--- config.mk ---
export PLATFORM = asap7
export DESIGN_NAME = port_uart_tx
export DESIGN_NICKNAME = d
export VERILOG_FILES = /design/src/rtl/port_uart_pkg.sv /design/src/rtl/word_fifo.sv /design/src/rtl/port_uart_tx.sv
export SDC_FILE = /design/constraint.sdc
export NUM_CORES = 1
export LEC_CHECK = 0
export CAP_MARGIN = 30
export CORE_MARGIN = 1
export CORE_UTILIZATION = 60
export CORNER = WC
export DETAILED_ROUTE_END_ITERATION = 7
export DONT_BUFFER_PORTS = 1
export HOLD_SLACK_MARGIN = 12.0
export PLACE_DENSITY = 0.84
export SLEW_MARGIN = 10
export SYNTH_ARGS = -nofsm -noshare
export SYNTH_HDL_FRONTEND = slang
export SYNTH_SLANG_ARGS = --single-unit
--- constraint.sdc ---
# times in ps, capacitances in fF
create_clock -name clk -period 1140 [get_ports clk]
set_input_delay 228 -clock clk [delete_from_list [all_inputs] [get_ports clk]]
set_output_delay 228 -clock clk [all_outputs]
set_load 5 [all_outputs]
--- src/rtl/port_uart_pkg.sv ---
// Shared definitions for the UART word transmitter.
// Contents:
//   state_t          - 2-bit transmit FSM state type
//   ST_*             - FSM state encodings (IDLE, START, DATA, STOP)
//   STATUS_*         - bit positions inside the 16-bit CPU status word
package port_uart_pkg;

    typedef logic [1:0] state_t;

    localparam state_t ST_IDLE  = 2'd0;
    localparam state_t ST_START = 2'd1;
    localparam state_t ST_DATA  = 2'd2;
    localparam state_t ST_STOP  = 2'd3;

    localparam int STATUS_BUSY     = 0;
    localparam int STATUS_FULL     = 1;
    localparam int STATUS_OVERFLOW = 2;

endpackage

--- src/rtl/word_fifo.sv ---
// Small synchronous FIFO of WIDTH-bit words, DEPTH entries (power of two).
// Ports:
//   clk, rst      - clock, synchronous active-high reset (empties the FIFO)
//   push, din     - write request and data; accepted when not full, or when
//                   full but a pop happens in the same cycle
//   pop, dout     - read request; dout always shows the head word
//   full, empty   - occupancy flags
//   count         - number of stored words, 0..DEPTH
module word_fifo #(
    parameter int WIDTH = 16,
    parameter int DEPTH = 4
) (
    input  logic                     clk,
    input  logic                     rst,
    input  logic                     push,
    input  logic [WIDTH-1:0]         din,
    input  logic                     pop,
    output logic [WIDTH-1:0]         dout,
    output logic                     full,
    output logic                     empty,
    output logic [$clog2(DEPTH):0]   count
);

    localparam int AW = $clog2(DEPTH);
    localparam logic [AW:0] FULL_COUNT = (AW+1)'(DEPTH);

    logic [WIDTH-1:0] mem [DEPTH];
    logic [AW-1:0]    wr_ptr_reg;
    logic [AW-1:0]    rd_ptr_reg;
    logic [AW:0]      count_reg;
    logic             do_push;
    logic             do_pop;

    assign full  = (count_reg == FULL_COUNT);
    assign empty = (count_reg == '0);
    assign count = count_reg;
    // Head word is presented combinationally so the consumer can load it
    // at the same edge that pops it.
    assign dout  = mem[rd_ptr_reg];

    assign do_pop  = pop && !empty;
    // A full FIFO still takes a word when the head leaves in the same cycle.
    assign do_push = push && (!full || do_pop);

    always_ff @(posedge clk) begin
        if (do_push && !rst) begin
            mem[wr_ptr_reg] <= din;
        end
    end

    // Pointers are exactly AW bits wide, so they wrap modulo DEPTH.
    always_ff @(posedge clk) begin
        if (rst) begin
            wr_ptr_reg <= '0;
            rd_ptr_reg <= '0;
            count_reg  <= '0;
        end else begin
            if (do_push) begin
                wr_ptr_reg <= wr_ptr_reg + 1'b1;
            end
            if (do_pop) begin
                rd_ptr_reg <= rd_ptr_reg + 1'b1;
            end
            case ({do_push, do_pop})
                2'b10:   count_reg <= count_reg + 1'b1;
                2'b01:   count_reg <= count_reg - 1'b1;
                default: count_reg <= count_reg;
            endcase
        end
    end

endmodule

--- src/rtl/port_uart_tx.sv ---
// CPU output port to UART transmitter. Each 16-bit word written by the CPU
// is buffered in a FIFO and sent as two 8N1 characters, low byte first.
// Ports:
//   clk, rst      - clock, synchronous active-high reset
//   out_port      - CPU output word
//   output_valid  - one-cycle strobe: out_port holds a new word
//   tx            - registered serial line, idle high
//   status        - {13'b0, overflow, full, busy} for the CPU input mux
module port_uart_tx
    import port_uart_pkg::*;
#(
    parameter int CLKS_PER_BIT = 16,
    parameter int FIFO_DEPTH   = 4
) (
    input  logic        clk,
    input  logic        rst,
    input  logic [15:0] out_port,
    input  logic        output_valid,
    output logic        tx,
    output logic [15:0] status
);

    localparam int CW  = $clog2(CLKS_PER_BIT);
    localparam int FAW = $clog2(FIFO_DEPTH);
    localparam logic [CW-1:0] CNT_LAST        = CW'(CLKS_PER_BIT - 1);
    localparam logic [FAW:0]  FIFO_FULL_COUNT = (FAW+1)'(FIFO_DEPTH);

    state_t        state_reg;
    logic [CW-1:0] cnt_reg;
    logic [2:0]    bit_idx_reg;
    logic [2:0]    bit_next;
    logic          byte_sel_reg;
    logic [15:0]   shift_reg;
    logic          tx_reg;
    logic          overflow_reg;

    logic [15:0]   fifo_dout;
    logic          fifo_full;
    logic          fifo_empty;
    logic [FAW:0]  fifo_count;
    logic          pop;
    logic          bit_done;
    logic          busy;
    logic          full;

    assign pop      = (state_reg == ST_IDLE) && !fifo_empty;
    assign bit_done = (cnt_reg == CNT_LAST);
    assign bit_next = bit_idx_reg + 3'd1;

    word_fifo #(
        .WIDTH (16),
        .DEPTH (FIFO_DEPTH)
    ) u_fifo (
        .clk   (clk),
        .rst   (rst),
        .push  (output_valid),
        .din   (out_port),
        .pop   (pop),
        .dout  (fifo_dout),
        .full  (fifo_full),
        .empty (fifo_empty),
        .count (fifo_count)
    );

    // Bit-period counter: free-runs 0..CLKS_PER_BIT-1 in every non-idle state.
    always_ff @(posedge clk) begin
        if (rst || state_reg == ST_IDLE || bit_done) begin
            cnt_reg <= '0;
        end else begin
            cnt_reg <= cnt_reg + 1'b1;
        end
    end

    // tx is loaded with the level of the *next* bit at each transition so the
    // line changes exactly on bit boundaries without an extra output stage.
    always_ff @(posedge clk) begin
        if (rst) begin
            state_reg    <= ST_IDLE;
            tx_reg       <= 1'b1;
            byte_sel_reg <= 1'b0;
            bit_idx_reg  <= '0;
            shift_reg    <= '0;
            overflow_reg <= 1'b0;
        end else begin
            // A pop this cycle frees a slot, so a full FIFO only drops
            // the word when nothing leaves.
            if (output_valid && fifo_full && !pop) begin
                overflow_reg <= 1'b1;
            end
            case (state_reg)
                ST_IDLE: begin
                    tx_reg <= 1'b1;
                    if (!fifo_empty) begin
                        shift_reg    <= fifo_dout;
                        byte_sel_reg <= 1'b0;
                        state_reg    <= ST_START;
                        tx_reg       <= 1'b0;
                    end
                end
                ST_START: begin
                    if (bit_done) begin
                        bit_idx_reg <= '0;
                        state_reg   <= ST_DATA;
                        tx_reg      <= shift_reg[{byte_sel_reg, 3'd0}];
                    end
                end
                ST_DATA: begin
                    if (bit_done) begin
                        if (bit_idx_reg == 3'd7) begin
                            state_reg <= ST_STOP;
                            tx_reg    <= 1'b1;
                        end else begin
                            bit_idx_reg <= bit_next;
                            tx_reg      <= shift_reg[{byte_sel_reg, bit_next}];
                        end
                    end
                end
                ST_STOP: begin
                    if (bit_done) begin
                        if (!byte_sel_reg) begin
                            byte_sel_reg <= 1'b1;
                            state_reg    <= ST_START;
                            tx_reg       <= 1'b0;
                        end else begin
                            state_reg <= ST_IDLE;
                            tx_reg    <= 1'b1;
                        end
                    end
                end
                default: begin
                    state_reg <= ST_IDLE;
                    tx_reg    <= 1'b1;
                end
            endcase
        end
    end

    assign busy = (state_reg != ST_IDLE) || !fifo_empty;
    assign full = (fifo_count == FIFO_FULL_COUNT);
    assign tx   = tx_reg;

    always_comb begin
        status                  = 16'h0000;
        status[STATUS_BUSY]     = busy;
        status[STATUS_FULL]     = full;
        status[STATUS_OVERFLOW] = overflow_reg;
    end

endmodule
# Word level (Yosys, flattened, before mapping)
# Memories as Yosys holds them, arrays and structs flattened. A register that Yosys moved wholly into a read port is not among the register bits.
# Index checks and enable logic that the tools add are counted.
# W data, S select, Z words.
[classes]
n_eq_ne = 14
n_addsub = 6
magnitude_cmp = 2
mux = 28
bitwise_logic = 1
reduce_logical = 25
[op_table]
columns = ["operator", "count"]
rows = [
  ["$mux W1", 14],
  ["$ne A2 B2 Y1 const B", 6],
  ["$pmux W3 S2", 2],
  ["$lt A4 B5 Y1 const B", 2],
  ["$mux W2", 5],
  ["$mux W3", 3],
  ["$pmux W2 S4", 1],
  ["$reduce_bool A2 Y1", 4],
  ["$add A3 B1 Y3 const B", 2],
  ["$eq A2 B2 Y1 const B", 3],
  ["$eq A3 B3 Y1 const B", 2],
  ["$logic_and A1 B1 Y1", 6],
  ["$reduce_and A3 Y1", 2],
  ["$reduce_and A5 Y1", 1],
  ["$add A2 B1 Y2 const B", 2],
  ["$add A4 B1 Y4 const B", 1],
  ["$bmux W1 S4", 1],
  ["$eq A2 B1 Y1 const B", 2],
  ["$eq A4 B4 Y1 const B", 1],
  ["$logic_not A1 Y1", 4],
  ["$logic_or A1 B1 Y1", 4],
  ["$pmux W1 S4", 1],
  ["$reduce_and A4 Y1", 1],
  ["$logic_not A3 Y1", 1],
  ["other kinds (5)", 5],
]
[totals]
regBits = 19
out_inout_bits = 17
in_bits = 19
ram_bits = 64
memories = 1
word_cells = 86
[memory_table]
columns = ["memory", "words", "width", "read_ports", "rd_clocked_by_memory_dff", "wr", "line", "source"]
rows = [
  ["u_fifo.mem", 4, 16, 1, 1, 1, "word_fifo.sv:27", "logic [WIDTH-1:0] mem [DEPTH];"],
]

# Depth between registers and ports, before layout
# Gate-level depths: netlist of the first run.
[depth]
ltp_word = 9
ltp_mapped = 7
ltp_nobuf = 5

# By module
# From an unflattened synthesis of the first run, not the netlist that was laid out.
[unflattened]
cells_unflattened = 622
hier_area_um2 = 74.781
[modules_own_cells]
columns = ["mod", "seq_area_each_um2", "instances", "area_each_um2", "cells_each"]
rows = [
  ["word_fifo", 21.287, 1, 51.628, 428],
  ["port_uart_tx", 8.165, 1, 23.153, 194],
]

# Worst setup path before layout of the first run
# OpenSTA, ideal clock, no wires.
[synth_timing]
path_kind = "input port to flip-flop"
start = "input output_valid"
end = "memory u_fifo.mem[3][8]"
t_arrival_ps = 460.8
required_ps = 1111.8
cell_stages = 6
n_path_buf = 1
slack_ps = 651.0
cell_sequence = "INVx1 > AO31x2 > OR4x2 > BUFx6f > NAND2x1 > OA21x2"
[synth_via]
elab_chain_len = 4
[synth_rtl]
columns = ["item", "line", "source"]
rows = [
  ["start: declaration", "port_uart_tx.sv:18", "input logic output_valid,"],
  ["$logic_and A1 B1 Y1", "word_fifo.sv:43", "assign do_push = push && (!full || do_pop);"],
  ["$logic_and A1 B1 Y1", "word_fifo.sv:46", "if (do_push && !rst) begin"],
  ["$mux W1", "word_fifo.sv:46", ""],
  ["$mux W1 (not written as such)", "word_fifo.sv:47", "mem[wr_ptr_reg] <= din;"],
  ["end: declaration", "word_fifo.sv:27", ""],
]
# Every way passes these cells.

# Worst setup path after layout of the first run
[layout_timing]
start = "register u_fifo.count_reg[0], in the netlist u_fifo.count[0]"
end = "output status[0]"
[layout_via]
elab_chain_len = 3
[layout_rtl]
columns = ["item", "line", "source"]
rows = [
  ["start: declaration", "word_fifo.sv:30", "logic [AW:0] count_reg;"],
  ["start signal: assignment", "word_fifo.sv:65", "2'b10: count_reg <= count_reg + 1'b1;"],
  ["start signal: assignment", "word_fifo.sv:66", "2'b01: count_reg <= count_reg - 1'b1;"],
  ["start signal: assignment", "word_fifo.sv:67", "default: count_reg <= count_reg;"],
  ["$logic_not A3 Y1", "word_fifo.sv:35", "assign empty = (count_reg == '0);"],
  ["$logic_not A1 Y1", "port_uart_tx.sv:138", "assign busy = (state_reg != ST_IDLE) || !fifo_empty;"],
  ["$logic_or A1 B1 Y1", "port_uart_tx.sv:138", ""],
  ["end: declaration", "port_uart_tx.sv:20", "output logic [15:0] status"],
]
# Every way passes these cells.

==> results of run 1 <==
-- metal layers --
metal	vias up	share of wire [%]	GRT usage (%)
M5	2	2.2	1.906
M1	1717	-	-
M6	0	0.090	0
M7	-	0	0
M4	29	8.3	3.328
M3	202	50	17.59
M2	2288	39	19.41
-- cell families (layout without fill, tap and decap cells) --
family / after synthesis / after routing
AO/OA/AOI/OAI: 161 / 161
XOR/XNOR: 6 / 6
buffers and inverters: 85 / 51
flip-flops: 99 / 99
other: 1 / 13
AND/OR/NAND/NOR: 184 / 184
-- power by group --
group / total, mW / internal, mW / switching [mW] / leakage, nW
registers: 0.138 / 0.121 / 0.0176 / 304
clock network: 0.0572 / 0.0286 / 0.0285 / 43.9
logic: 0.109 / 0.0612 / 0.0469 / 454
total: 0.304 / 0.210 / 0.0930 / 802
-- per-stage QoR --
stage / setup WS, ps / hold WS, ps
2_1_floorplan: 651.0 / 82.70
3_3_place_gp: 564.4 / 86.80
3_5_place_dp: 559.5 / 86.68
4_1_cts: 534.6 / 86.51
5_1_grt: 523.2 / 89.08
6_report: 536.5 / 86.52
-- area by class of cell --
cell class | count | area (um2) | area share (%)
multi-input combinational | 351 | 34.57 | 48.88
sequential | 99 | 28.87 | 40.82
tap | 78 | 2.274 | 3.216
clock buffer | 13 | 1.983 | 2.804
inverter | 30 | 1.312 | 1.855
clock inverter | 3 | 0.7873 | 1.113
tie | 13 | 0.5686 | 0.8040
timing repair buffer | 5 | 0.3645 | 0.5154
-- critical path, cell delays in order (launching register included) --
cell and delay, ps:
DFFHQNx1 126, AND3x1 71, AND3x1 44, INVx1 37
-- placed cells by master (no fill, tap or decap), types with 13 or more instances in the layout --
cell type,instances
AO21x1,35
AND2x2,31
DFFHQNx1,99
AOI21x1,16
INVx1,30
OA211x2,14
NAND2x1,83
TIELOx1,13
OR3x1,32
OA21x2,81
-- how the worst max path moves through the flow --
stage / from / end / slack [ps] / cells after the start
after floorplan: output_valid / u_fifo.mem[3][8] / 651 / 6
final: u_fifo.count[0] / status[0] / 536 / 3
after CTS: u_fifo.count[0] / status[0] / 535 / 3
after detailed placement: output_valid / u_fifo.mem[2][7] / 559 / 6
after global routing: u_fifo.count[0] / status[0] / 523 / 3
after global placement: output_valid / u_fifo.mem[2][11] / 564 / 6
==> flow_summary.toml, run 1 <==
[sta]
grt_setup_unrepaired = "false"
finalHoldViolCount = 0
fmax_mhz = 1657
timing.clock.skew_ps = 8.083
timing.slew.headroom_pct = 24.83
layout_worst_path_cycle_share_pct = 52.94
final.setup.tns_ps = 0
number_of_failing_setup_endpoints_in_the_final_timing_report = 0
final_max_slew_viol_count = 0
tightestPinTransition_ps = 240.5
layout_min_cycle_time_ps = 603.5

[placement]
port-buffer-count = 0
dp_hpwl_um = 715.7
placed_cells_incl_taps = 576
placedInstanceArea_um2 = 67.96
globalplace.congestion = 0.5690

[floorplanning]
fp-row-count = 39
floorplan.initialDensity_pct = 61.76
die_x_um = 12.77
die_area_um2 = 162.9
fp.dieH_um = 12.77
core_area_um2 = 112.6
ios = 36

[detailed_routing]
drt_wl_total_mm = 1.111
m4_layer_wire_length_in_the_routed_design_um = 92
avgRoutedWirePerCell_um = 1.877
detail_route.first_pass.iterations = 4
drtAntennaViolNets = 0
m2Wirelength_um = 436
wl_m3_um = 556
drtIter0Drc = 54
detail_route.drc_violations = 0
vias = 4238
route.detailed.vias_per_inst = 7.159

[logic_synthesis]
syn_area_cell_um2 = 0.1297
postSynthRegisterBits = 99
post_synth_and_or_nand_nor_area_fraction_pct = 23.76
synthArstFlopShare_pct = 0
ys.warnings.count = 1
synth_compound_gate_area_share_pct = 24.58
yosys-top-cells-area = "DFFHQNx1 (42%), OA21x2 (12%), NAND2x1 (10%)"
ys_seq_area_share_pct = 41.52
synth_area_um2 = 69.53
synthMostInstantiatedCell = "DFFHQNx1"
dominant_combinational_cell_family_by_area_after_synthesis = "compound AO/OA/AOI/OAI gates"
synth.top_cell.area_share_pct = 41.52
postSynthCellCount = 536
synth_fa_ha_area_share_pct = 0
parity_gate_share_of_the_synthesized_area_counting_xor_and_xnor_cells_pct = 1.384
synthDominantAreaCellType = "DFFHQNx1"
postSynth.topFlopCell = "DFFHQNx1"
yosysUniqueCellTypes = 31
synth_common_cells = "DFFHQNx1 (99), NAND2x1 (83), OA21x2 (81)"

[cts]
post-cts-setup-buffers = 0
cts.clk_slew.worst_paths_ps = 44
cts-buffers-inserted = 9
post_cts.resized_instances = 0
clkLatencyLatePin_ps = 99
cts.sinks = 99
h_tree_level_count = 3
holdBufCountCts = 0
cts-root-to-sink-buffers = 2
clock_tree.root_cell = "BUFx4"
tritoncts = "done"

[min_path]
worstHoldPathType = "reg2reg"
min-delay-start = "cnt_reg[3]"
min_delay_path_depth = 1
worst_hold_path.endpoint = "cnt_reg[3]"

[critical_path]
r2r_setup_slack_ps = 554
timing.critical_path.to_type = "output port"
worst-endpoint-arrival_ps = 376
worstPathMaxFanout = 7
reg2reg_launch_point = "state_reg[1]"
criticalPathCategory = "reg2out"
cp-start-kind = "flip-flop"
reg2reg_depth = 6
r2r_end = "u_fifo.mem[2][7]"
critPathRequiredTime_ps = 912

[grt]
maximum_number_of_pins_on_one_net_before_global_route_repair = 33
grt_pass1_vias = 4042
global_route.usage.total_pct = 8.647
grt-ovfl-total = 0
grt_first_pass_wirelength_mm = 1.865

[finish]
final_design_area_no_fill_um2 = 70.73
nFillCells = 576
layoutNonFillerInstCount = 592
final_core_util_pct = 62.82
synthToLayoutAreaGrowth_pct = 1.719
antenna-diode-count = 0
drive_above_1_share_pct = 32.88
largest_register_ff_count = 64
layout.nets = 528

[outcome]
run_status = "finished, final reports clean"

[power]
overall_power_after_layout_mw = 0.3042
vdd_drop_max_mv = 2.676
power_per_cell_area_mw_per_mm2 = 4301
p_leak_nw = 802.2

[job]
cap_viol_max_count = 0
Note: power is estimated with default switching activity, not from simulation.
==> run 2, diff against run 1 <==
--- a/config.mk
+++ b/config.mk
@@ -5,6 +5,7 @@
 export SDC_FILE = /design/constraint.sdc
 export NUM_CORES = 1
 export LEC_CHECK = 0
+export ABC_AREA = 1
 export CAP_MARGIN = 30
 export CORE_MARGIN = 1
 export CORE_UTILIZATION = 60
==> constraint.sdc (replaced) <==
# times in ps, capacitances in fF
create_clock -name clk -period 590 [get_ports clk]
set_input_delay 118 -clock clk [delete_from_list [all_inputs] [get_ports clk]]
set_output_delay 118 -clock clk [all_outputs]
set_load 5 [all_outputs]
==> flow_summary.toml, run 2 <==
[finish]
drive_above_1_share_pct = 29.12
largest_register_ff_count = 64
layout.nets = 560
most-common-layout-cells = "OA21x2 (107), DFFHQNx1 (98), NOR2x1 (88)"
layout.cells.most_common = "OA21x2"
antenna-diode-count = 0
nFillCells = 575
synthToLayoutAreaGrowth_pct = 3.675

[detailed_routing]
drtAntennaViolNets = 0
avgRoutedWirePerCell_um = 1.712
drt_wl_total_mm = 1.068
vias = 4285
drtIter0Drc = 31
detail_route.first_pass.iterations = 2
detail_route.drc_violations = 0
route.detailed.vias_per_inst = 6.867

[floorplanning]
ios = 36
core_area_um2 = 113.2
fp-row-count = 39
floorplan.initialDensity_pct = 61.71
die_area_um2 = 163.5
die_x_um = 12.79
fp.dieH_um = 12.79

[cts]
cts-root-to-sink-buffers = 2
tritoncts = "done"
holdBufCountCts = 1
clkLatencyLatePin_ps = 99
cts.sinks = 99
h_tree_level_count = 3
cts.clk_slew.worst_paths_ps = 45
post-cts-setup-buffers = 0
post_cts.resized_instances = 0
clock_tree.root_cell = "BUFx4"
cts-buffers-inserted = 9

[sta]
grt_setup_unrepaired = "false"
layout_min_cycle_time_ps = 491.1
fin_worst_hold_slack_ps = 16.51
timing.clock.skew_ps = 7.214
finalWorstSetupSlack_ps = 98.88
number_of_failing_setup_endpoints_in_the_final_timing_report = 0
finalHoldViolCount = 0
final_max_slew_viol_count = 0
timing.slew.headroom_pct = 20.29
tightestPinTransition_ps = 255.1
layout_worst_path_cycle_share_pct = 83.24
fmax_mhz = 2036
final.setup.tns_ps = 0

[critical_path]
criticalPathCategory = "reg2reg"
r2r_setup_slack_ps = 99
critPathRequiredTime_ps = 668
worstPathMaxFanout = 32
reg2reg_depth = 8
cp-start-kind = "flip-flop"
critical_path.max_stage_delay_ps = 114
r2r_end = "u_fifo.mem[0][14]"
launch_point_of_the_worst_path = "u_fifo.count[0]"
reg2reg_launch_point = "u_fifo.count[0]"
worst-endpoint-arrival_ps = 570
crit_buf_inv = 1
path_delay_family = "simple AND/OR/NAND/NOR gates"
timing.critical_path.to_type = "flip-flop"
cpMostUsedCell = "NAND2x1"
cp_slowest_cell = "DFFHQNx1"
cp_cell_sequence = "NAND2x2 > NOR2x2 > AOI21x1 > NAND2x1 > OR3x1 > BUFx3 > NAND2x1 > OA21x2"

[logic_synthesis]
yosys-top-cells-area = "DFFHQNx1 (41%), OA21x2 (16%), NOR2x1 (11%)"
synthArstFlopShare_pct = 0
synth_area_um2 = 69.82
synthMostInstantiatedCell = "OA21x2"
synth.top_cell.area_share_pct = 41.34
postSynthRegisterBits = 99
synthDominantAreaCellType = "DFFHQNx1"
ys.warnings.count = 1
ys_seq_area_share_pct = 41.34
synth_common_cells = "OA21x2 (107), DFFHQNx1 (99), NOR2x1 (88)"
postSynth.topFlopCell = "DFFHQNx1"
syn_area_cell_um2 = 0.1274
postSynthCellCount = 548
yosysUniqueCellTypes = 25

[power]
vdd_drop_max_mv = 4.842
overall_power_after_layout_mw = 0.6326
power_per_cell_area_mw_per_mm2 = 8738
p_leak_nw = 839.4

[placement]
post_place_setup_slack_ps = 108.7
globalplace.congestion = 0.5425
port-buffer-count = 0
dp_hpwl_um = 692.2

[grt]
grt_first_pass_wirelength_mm = 1.763
global_route.usage.total_pct = 8.190
maximum_number_of_pins_on_one_net_before_global_route_repair = 34
grt-ovfl-total = 0
grt_pass1_vias = 3961

[min_path]
min-delay-start = "rst"
min_delay_path_depth = 2
worstHoldPathType = "in2reg"
worst_hold_path.endpoint = "tx"

[job]
cap_viol_max_count = 0

[outcome]
run_status = "finished, final reports clean"
[run 2: layout make-up]
| type | count | area (um2) | share of cell area (%) |
|---|---|---|---|
| Timing Repair Buffer | 19 | 1.560 | 2.155 |
| Clock inverter | 4 | 0.6853 | 0.9466 |
| Multi-Input combinational cell | 370 | 35.68 | 49.29 |
| Tie cell | 13 | 0.5686 | 0.7855 |
| Clock buffer | 12 | 1.443 | 1.994 |
| Tap cell | 78 | 2.274 | 3.142 |
| Sequential cell | 99 | 28.88 | 39.90 |
| Inverter | 29 | 1.298 | 1.793 |
[run 2: how the worst max path moves through the flow]
stage	to	slack, ps	cells after the start
finish	u_fifo.mem[0][14]	99	8
global route	u_fifo.mem[0][4]	84	8
CTS	u_fifo.mem[0][5]	101	8
detailed placement	u_fifo.mem[0][14]	109	8
global placement	u_fifo.mem[0][14]	119	8
floorplan	u_fifo.mem[3][10]	164	8
[run 2: power breakdown]
part	switching [mW]	internal (mW)
clock network	0.0550	0.0394
registers	0.0385	0.241
logic	0.122	0.135
total	0.216	0.416
[run 2: routing by layer]
| metal | wire length, um | vias to the layer above | GRT usage, % |
|---|---|---|---|
| M7 | 0 | - | 0 |
| M6 | 0 | 0 | 0 |
| M5 | 28 | 0 | 2.082 |
| M4 | 101 | 33 | 3.498 |
| M3 | 521 | 205 | 16.58 |
| M2 | 416 | 2292 | 17.89 |
| M1 | - | 1755 | - |
[run 2: logic make-up (layout without fill, tap and decap cells)]
group	count (synthesis)	after routing	synth area share, %
flops	99	99	41.34
compound gates	181	181	26.54
simple gates	189	189	24.56
other cells	1	13	0.06264
buf+inv	78	64	7.496
[run 2: metrics by stage]
step / area (um2) / utilization (%) / cells
2_1_floorplan: 70.35 / - / 560
3_3_place_gp: 69.53 / 61.45 / 598
3_5_place_dp: 69.53 / 61.45 / 598
4_1_cts: 71.73 / 63.39 / 615
5_1_grt: 72.39 / 63.97 / 624
6_report: 72.39 / 63.97 / 624
